## config.mk

```make
export PLATFORM = ihp-sg13g2
export DESIGN_NAME = uart_tx_8n1
export DESIGN_NICKNAME = d
export VERILOG_FILES = /design/src/rtl/uart_tx_8n1.sv
export SDC_FILE = /design/constraint.sdc
export NUM_CORES = 1
export LEC_CHECK = 0
export BUFFER_PORTS_ARGS = -buffer_cell sg13g2_buf_2
export CAP_MARGIN = 20
export CORE_UTILIZATION = 45
export DETAILED_ROUTE_END_ITERATION = 16
export GPL_TIMING_DRIVEN = 0
export PLACE_DENSITY = 0.69
export SYNTH_ARGS = -nofsm -noshare
export SYNTH_HDL_FRONTEND = slang
export SYNTH_SLANG_ARGS = --single-unit
```

## constraint.sdc

```tcl
create_clock -name clk -period 1.3 [get_ports clk]
set_input_delay 0 -clock clk [delete_from_list [all_inputs] [get_ports clk]]
set_output_delay 0 -clock clk [all_outputs]
set_load 0.02 [all_outputs]
```

## src/rtl/uart_tx_8n1.sv

```systemverilog
// rtl/uart_tx_8n1.sv - 8N1 UART transmitter with valid/ready byte input and global enable
module uart_tx_8n1 #(
  parameter int CLKS_PER_BIT = 16
) (
  input  logic       clk,
  input  logic       rst,
  input  logic       ena,
  input  logic [7:0] tx_data,
  input  logic       tx_valid,
  output logic       tx_ready,
  output logic       tx,
  output logic       busy,
  output logic       done
);

  localparam int CW = $clog2(CLKS_PER_BIT);
  localparam logic [CW-1:0] LAST = CW'(CLKS_PER_BIT - 1);

  typedef enum logic [1:0] {IDLE, START, DATA, STOP} state_t;

  state_t        state, state_n;
  logic [CW-1:0] cnt, cnt_n;
  logic [2:0]    idx, idx_n;
  logic [7:0]    shift, shift_n;
  logic          tx_n;
  logic          bit_end;

  assign bit_end = (cnt == LAST);

  always_ff @(posedge clk or posedge rst) begin
    if (rst) begin
      state <= IDLE;
      cnt   <= '0;
      idx   <= '0;
      shift <= '0;
      tx    <= 1'b1;
    end else begin
      state <= state_n;
      cnt   <= cnt_n;
      idx   <= idx_n;
      shift <= shift_n;
      tx    <= tx_n;
    end
  end

  // All next-state terms default to hold, so ena low freezes the frame in place.
  always_comb begin
    state_n  = state;
    cnt_n    = cnt;
    idx_n    = idx;
    shift_n  = shift;
    tx_n     = tx;
    tx_ready = (state == IDLE) && ena && !rst;
    busy     = (state != IDLE);
    done     = ena && (state == STOP) && bit_end;
    if (ena) begin
      case (state)
        IDLE: begin
          if (tx_valid) begin
            state_n = START;
            shift_n = tx_data;
            cnt_n   = '0;
            idx_n   = '0;
            tx_n    = 1'b0;
          end
        end
        START: begin
          if (bit_end) begin
            state_n = DATA;
            cnt_n   = '0;
            idx_n   = '0;
            tx_n    = shift[0];
          end else begin
            cnt_n = cnt + 1'b1;
          end
        end
        DATA: begin
          if (bit_end) begin
            cnt_n   = '0;
            shift_n = shift >> 1;
            if (idx == 3'd7) begin
              state_n = STOP;
              tx_n    = 1'b1;
            end else begin
              idx_n = idx + 3'd1;
              tx_n  = shift[1];
            end
          end else begin
            cnt_n = cnt + 1'b1;
          end
        end
        STOP: begin
          if (bit_end) begin
            state_n = IDLE;
            cnt_n   = '0;
          end else begin
            cnt_n = cnt + 1'b1;
          end
        end
        default: state_n = IDLE;
      endcase
    end
  end

endmodule

```

==> results.ini, run 1 <==
[run_status]
status = finished, final reports clean

[synthesis]
seq_area_frac_synth_pct = 48.12
ys_ff_latch = 18
yosysUniqueCellTypes = 25
avgSynthCellArea_sq_um = 18.51
synth_cells = 99
synth_fp_nets = 111
syn_area_sq_um = 1833
synth-warning-count = 1

[floorplan]
rows = 16
initial_core_util_pct = 47.82
die_y_um = 98.82
tap_cells = 0
core_sq_um = 3832
io_pins = 16
die_area_sq_um = 9764
fp.dieW_um = 98.82

[sta]
fin_ws_ns = 0.1090
fin_skew_ns = 0.01610
finalCritPeriodShare_pct = 91.61
rsz0062_at_grt = false
worst_slew_pin_slew_ns = 0.2321
drv_fanout = 0
slew_headroom_pct = 90.74
report.final.setup_viol = 0
hold_violations = 0
whs_ns = 0.05606
period_needed_ns = 1.191
fmax_mhz = 839.6
fin_setup_tns_ns = 0
slew_viol_final = 0

[power_and_ir_drop]
netSwitchingFraction_pct = 26.68
clkPwrFrac_pct = 9.0
comb_power_share_pct = 37.5
seq_power_share_pct = 53.4
power_density_nw_per_um2 = 1090
p_leak_nw = 119.4
intPower_mw = 1.663
p_switching_mw = 0.6053
vdd_ir_drop_max_uv = 8191

[routing]
first_pass_iters = 4
antenna_left = 0
vias_per_cell = 6.125
finalWirelength_um = 2875
wl_per_cell_um = 22.46
vias = 784
drcViolationCount = 0
drt_iter0_markers = 38

[placed_design]
gp_congestion = 0.4702
hpwl_um = 2208
dpl_worst_slack_ns = -0.01324
dp_cells = 121
portBuffers = 15

[final_layout]
n_antenna_cell = 0
stdcell_count = 128
utilization_pct = 54.31
nFillCells = 225
drive_gt1_share_pct = 21.88
area.growth.synth_to_final_pct = 13.56
mostFrequentLayoutCells = 23 x buf_2, 21 x mux2_1, 18 x dfrbpq_1, 13 x inv_1
final_common_cell = buf_2
nets = 140

[clock_network]
cts_sinks = 18
clockRootBuffer = buf_2
cts.htree.levels = 2
cts_inserted_buffers = 5
clkTransAtPathRegs_ns = 0.07
cts.path.max_buffers = 2
cts_setup_buffers = 0
clk_latency_ns = 0.20
cts_tree = built

[worst_setup_path]
r2r-start = cnt[0]
cp-start-kind = flip-flop
crit_top_cell = mux2_1
cp.required_ns = 1.37
cp_max_fo = 8
end_kind = flip-flop
crit_arrival_ns = 1.26
r2r_slack_ns = 0.11
worst_path_dominant_cell_family = simple AND/OR/NAND/NOR gates
slowest_stage = dfrbpq_1
slowest_delay_ns = 0.26
crit_start = cnt[0]
cp.buffers_inverters = 2
criticalPathCategory = flip-flop to flip-flop
path_cells = and4_1, mux2_1, nand3b_1, buf_4, buf_2, mux2_1

[run]
max_cap_viol_count = 0

[worst_hold_path]
hp-start = tx_data[7]
hold_path.class = input pin to flip-flop

[global_route]
grt_first_pass_wirelength_um = 4752
grt_antenna_before_repair = 0
grt_overflow = 0
grt_max_degree = 9
grt_use_total_pct = 4.632
grt_pass1_vias = 811

==> through the flow <==
step,instance area (sq um),total power [mW]
2_1_floorplan,1833,1.879
3_3_place_gp,1969,2.018
3_5_place_dp,2019,2.066
4_1_cts,2077,2.269
5_1_grt,2081,2.414
6_report,2081,2.268
==> kinds of logic (layout without fill, tap and decap cells) <==
family	after synthesis	count (layout)	synth area share, %
compound gates	14	14	7.810
xor+xnor	2	2	1.584
buf+inv	17	46	8.021
flops	18	18	48.12
mux	21	21	20.79
simple gates	27	27	13.67
==> flip-flops by register name, summed over array words and instances (netlist names) <==
register and cells:
cnt 4, shift 8, idx 3, state 2
tx 1
==> worst register-to-register path: stages (launching register included) <==
cell      delay, ns
dfrbpq_1       0.26
and4_1         0.21
mux2_1         0.11
nand3b_1       0.09
buf_4          0.10
buf_2          0.13
mux2_1         0.16
==> worst paths after layout <==
kind | endpoint | cells past startpoint
max reg2reg | shift[6] | 6
min | shift[7] | 3
min in group asynchronous | state[1] | 2
min reg2reg | shift[1] | 1
max | shift[6] | 6
max in group asynchronous | shift[0] | 4
==> metal layers <==
metal / vias to the layer above / global-route usage (%) / wire, um
Metal2: 348 / 13.04 / 1685
Metal4: 2 / 0 / 81
Metal5: - / 0 / 3
Metal1: 410 / - / -
Metal3: 24 / 6.363 / 1104
==> Yosys cell counts <==
cell / number / share of area [%]
a21oi_1: 3 / 1.5
a221oi_1: 1 / 0.79
a22oi_1: 6 / 3.6
and2_1: 2 / 0.99
and3_1: 1 / 0.69
and4_1: 1 / 0.79
buf_1: 2 / 0.79
buf_4: 1 / 0.79
buf_8: 2 / 2.6
dfrbpq_1: 18 / 48
inv_1: 11 / 3.3
inv_4: 1 / 0.59
mux2_1: 21 / 21
nand2_1: 5 / 2.0
nand2b_1: 2 / 0.99
nand3_1: 3 / 1.5
nand3b_1: 2 / 1.4
nor2_1: 3 / 1.2
nor2_2: 1 / 0.59
nor2b_1: 5 / 2.5
nor3_1: 1 / 0.50
nor4_1: 1 / 0.59
o21ai_1: 4 / 2.0
xnor2_1: 1 / 0.79
xor2_1: 1 / 0.79
==> power by group through the flow <==
| stage | Sequential (mW) | Combinational, mW | Clock [mW] |
|---|---|---|---|
| floorplan | 1.19 | 0.687 | 0 |
| global placement | 1.22 | 0.795 | 0 |
| detailed placement | 1.23 | 0.839 | 0 |
| CTS | 1.22 | 0.846 | 0.207 |
| global route | 1.24 | 0.941 | 0.237 |
| finish | 1.21 | 0.852 | 0.205 |
==> cell type report <==
class	count	area, sq um	share of cell area [%]
inverters	12	70.76	3.400
plain buffers	5	76.20	3.662
multi-input cells	64	803.8	38.62
clock inverters	2	10.89	0.5231
repair buffers	22	192.3	9.241
clock buffers	5	45.36	2.180
flip-flops and latches	18	881.8	42.37
==> what timing repair did <==
item	CTS	global route
hold buffers	0	0
resized for setup	1	2
endpoints found under the setup margin	8	7
No activity file was read; power rests on OpenSTA's default activity.
==> run 2, diff against run 1 <==
- PLACE_DENSITY: 0.69 -> 0.72
- clock period: 1.3 -> 1 ns (I/O delays scaled with it)
==> run 2 against run 1 <==
Compared with the run above: hold slack improved by 0.020 ns; first-iteration DRC count up 120%; clock skew fell by 0.013 ns; critical path type is now flip-flop to output port; largest power group unchanged; largest cell class unchanged; non-clock buffer count grew 13.
==> results.ini, run 2 (synthesis results as in run 1) <==
[run_status]
status = finished, final reports clean

[sta]
fin_skew_ns = 0.003170
drv_fanout = 0
fin_setup_tns_ns = 0
finalCritPeriodShare_pct = 98.35
rsz0062_at_grt = true
period_needed_ns = 0.9835
slew_headroom_pct = 91.05
fmax_mhz = 1017
worst_slew_pin_slew_ns = 0.2244
hold_violations = 0
slew_viol_final = 0
report.final.setup_viol = 0

[clock_network]
clk_latency_ns = 0.18
cts_inserted_buffers = 5
cts.htree.levels = 2
clockRootBuffer = buf_2
clkTransAtPathRegs_ns = 0.05
postCtsHoldBufs = 0
cts.path.max_buffers = 2
cts_sinks = 18
cts_tree = built

[worst_hold_path]
hold_end = shift[7]
hp-start = tx_data[7]
hold_path.class = input pin to flip-flop
hold_depth = 3

[worst_setup_path]
cp_max_fo = 3
r2r_slack_ns = 0.02
cp.required_ns = 1.00
r2r-start = state[0]
cp-start-kind = flip-flop
end_kind = output port
r2r_end = idx[1]
criticalPathCategory = flip-flop to output port
r2r_cells = 6
crit_arrival_ns = 0.98

[routing]
vias_per_cell = 5.922
drt_iter0_markers = 85
drt-metal2-wl_um = 1943
wl_metal3_um = 1153
top_layer = Metal4
metal4_length_um = 121
vias = 835
first_pass_iters = 4
wl_per_cell_um = 22.82
antenna_left = 0
finalWirelength_um = 3218
drcViolationCount = 0

[global_route]
grt_pass1_vias = 808
grt_antenna_before_repair = 0
grt_overflow = 0
grt_max_degree = 9
grt_use_total_pct = 4.852
grt_first_pass_wirelength_um = 5025

[final_layout]
mostFrequentLayoutCells = 22 x buf_2, 21 x mux2_1, 19 x buf_1, 13 x inv_1, 12 x dfrbpq_1
nets = 153
largest_reg_flops = 8
utilization_pct = 58.29
seq_area_sq_um = 892.7
n_antenna_cell = 0
area.growth.synth_to_final_pct = 21.88
largest-register = shift
top_regs = shift (8), cnt (4), idx (3)
multiInputGateArea_sq_um = 805.6
nFillCells = 220
drive_gt1_share_pct = 24.82
final_common_cell = buf_2

[floorplan]
initial_core_util_pct = 47.82
fp.dieW_um = 98.82
die_area_sq_um = 9764
rows = 16
tap_cells = 0
die_y_um = 98.82
io_pins = 16
core_sq_um = 3832

[power_and_ir_drop]
p_leak_nw = 112.1
power_mw = 3.172
power_density_nw_per_um2 = 1420
vdd_ir_drop_max_uv = 8947

[placed_design]
hpwl_um = 2314
portBuffers = 15
gp_congestion = 0.4703

[run]
max_cap_viol_count = 0

-- run 2: cell types whose count changed in the layout (fill, tap and decap cells not counted), sizes merged --
cell  change
buf      +13
-- run 2: what timing repair did --
| item | 4_1_cts | 5_1_grt |
|---|---|---|
| setup buffers | 11 | 6 |
| resized for setup | 18 | 3 |
| endpoints found under the setup margin | 19 | 16 |
| pin swaps | 4 | 5 |
-- run 2: how the worst max path moves through the flow --
stage                        start        to  slack, ns  cells past startpoint
after global routing      state[0]    idx[1]      -0.07                      6
final                       cnt[3]      done       0.02                      5
after detailed placement  state[1]  shift[6]      -0.31                      7
after CTS                 state[1]    idx[1]      0.001                      7
after global placement      cnt[0]  shift[6]      -0.02                      5
after floorplan           state[0]  state[0]       0.06                      6
-- run 2: per-layer routing --
| layer | GRT usage, % | vias up |
|---|---|---|
| Metal5 | 0 | - |
| Metal4 | 0 | 0 |
| Metal3 | 6.669 | 24 |
| Metal2 | 13.66 | 373 |
| Metal1 | - | 438 |
-- run 2: cell type report --
type / instances / area share (%)
Clock inverter: 2 / 0.4874
Multi-Input combinational cell: 64 / 36.07
Timing Repair Buffer: 39 / 17.95
Sequential cell: 18 / 39.97
Clock buffer: 5 / 2.031
Buffer: 1 / 0.3249
Inverter: 12 / 3.168
-- run 2: power breakdown --
part	internal (mW)	total (mW)	switching, mW
Sequential	1.45	1.59	0.140
Combinational	0.773	1.33	0.562
Clock	0.105	0.250	0.144
Total	2.33	3.17	0.846
-- run 2: through the flow --
step	area (sq um)	setup slack [ns]	hold WS (ns)	std cells
after CTS	2208	0.001245	0.06952	136
after global routing	2234	-0.06894	0.05327	141
after global placement	1969	-0.02056	0.1894	114
final	2234	0.01653	0.07641	141
after detailed placement	2019	-0.3069	0.1861	121
after floorplan	1833	0.05756	0.05886	99
-- run 2: worst max-delay path: stages, from the launching register on --
cell	delay, ns
dfrbpq_2	0.19
and4_1	0.17
buf_2	0.10
and3_1	0.14
and2_1	0.10
buf_2	0.10
==> run 3, diff against run 2 <==
- PLACE_DENSITY: 0.72 -> 0.69
- clock period: 1 -> 1.2 ns (I/O delays scaled with it)
==> run 3 against run 2 <==
Compared with the run above: combinational power decreased by 29%; register-to-register slack improved by 0.06 ns; cell count is 8.5% lower; critical path type is now flip-flop to flip-flop; critical endpoint is now shift[6]; largest power group unchanged.
==> results.ini, run 3 (synthesis results as in run 1) <==
[clock_network]
clkTransAtPathRegs_ns = 0.07
cts.path.max_buffers = 2
cts_sinks = 18
cts_tree = built
postCtsHoldBufs = 0
cts.htree.levels = 2
clockRootBuffer = buf_2
cts_inserted_buffers = 5
clk_latency_ns = 0.20

[worst_setup_path]
cp.required_ns = 1.28
end_kind = flip-flop
cp_max_fo = 8
cp-start-kind = flip-flop
crit_arrival_ns = 1.20
worst_path_dominant_cell_family = buffers and inverters
path_cells = buf_8, buf_2, mux2_1, nand3b_1, buf_4, buf_4, mux2_1
cp.buffers_inverters = 4
slowest_delay_ns = 0.20
slowest_stage = dfrbpq_1
criticalPathCategory = flip-flop to flip-flop

[routing]
metal4_length_um = 66
vias = 772
antenna_left = 0
finalWirelength_um = 2912
drt-metal2-wl_um = 1719
drt_iter0_markers = 29
vias_per_cell = 5.984
wl_per_cell_um = 22.57
first_pass_iters = 4
wl_metal3_um = 1127
drcViolationCount = 0
top_layer = Metal4

[sta]
rsz0062_at_grt = false
period_needed_ns = 1.127
fin_setup_tns_ns = 0
fin_ws_ns = 0.07340
worst_slew_pin_slew_ns = 0.2291
finalCritPeriodShare_pct = 93.88
slew_viol_final = 0
fin_skew_ns = 0.01710
fmax_mhz = 887.6
report.final.setup_viol = 0
hold_violations = 0
drv_fanout = 0
slew_headroom_pct = 90.86

[final_layout]
nets = 141
n_antenna_cell = 0
top_regs = shift (8), cnt (4), idx (3)
final_common_cell = buf_2
drive_gt1_share_pct = 24.81
mostFrequentLayoutCells = 23 x buf_2, 21 x mux2_1, 16 x dfrbpq_1, 13 x inv_1
final_area_sq_um = 2101
stdcell_count = 129
nFillCells = 230
largest-register = shift
largest_reg_flops = 8
area.growth.synth_to_final_pct = 14.65

[global_route]
grt_overflow = 0
grt_pass1_vias = 804
grt_first_pass_wirelength_um = 4788
grt_antenna_before_repair = 0
grt_max_degree = 9
grt_use_total_pct = 4.654

[floorplan]
die_area_sq_um = 9764
io_pins = 16
rows = 16
initial_core_util_pct = 47.82
tap_cells = 0
core_sq_um = 3832
fp.dieW_um = 98.82
die_y_um = 98.82

[power_and_ir_drop]
p_leak_nw = 117.1
vdd_ir_drop_max_uv = 8890
power_density_nw_per_um2 = 1182
power_mw = 2.483

[placed_design]
portBuffers = 15
gp_congestion = 0.4702
dp_cells = 121
dpl_worst_slack_ns = -0.1132
hpwl_um = 2208
place_area_sq_um = 2019

[run]
max_cap_viol_count = 0

[run_status]
status = finished, final reports clean

[worst_hold_path]
hold_path.class = input pin to flip-flop

## run 3: routing by layer
metal,vias to the layer above,track usage (%)
Metal5,-,0
Metal3,14,6.401
Metal1,412,-
Metal2,346,13.09
Metal4,0,0
## run 3: final cells by class
cell class	count	area [sq um]	area share, %
inverter	12	70.76	3.368
sequential	18	885.4	42.14
multi-input combinational	64	805.6	38.34
timing repair buffer	23	206.8	9.845
clock buffer	5	45.36	2.159
clock inverter	2	10.89	0.5181
buffer	5	76.20	3.627
## run 3: timing repair
action,in CTS,in global routing
pin swaps,0,2
gates resized for setup,3,5
setup buffers,0,1
setup endpoints to repair,8,10
## run 3: tightest hold or removal path, cell delays in order
cell and delay [ns]:
buf_2 0.06, nor2b_1 0.07, mux2_1 0.10
## run 3: path summary, 6_finish.rpt
check                                 from       end  slack (ns)  cells after the start
worst max-delay path              state[1]  shift[6]        0.07                      7
worst min-delay path            tx_data[7]  shift[7]        0.05                      3
worst max register to register    state[1]  shift[6]        0.07                      7
worst min register to register    shift[1]  shift[1]        0.32                      1
max in group asynchronous              rst  shift[0]        0.54                      4
min in group asynchronous              rst  state[1]        0.09                      2
## run 3: stage by stage
step | hold slack, ns | utilization [%]
floorplan | 0.05886 | -
global placement | 0.1873 | 51.37
detailed placement | 0.1933 | 52.70
CTS | 0.05516 | 54.31
global route | 0.03551 | 54.83
finish | 0.05433 | 54.83
## run 3: report_power, final
part / switching (mW) / internal [mW]
registers: 0.125 / 1.19
logic: 0.401 / 0.541
clock network: 0.135 / 0.0878
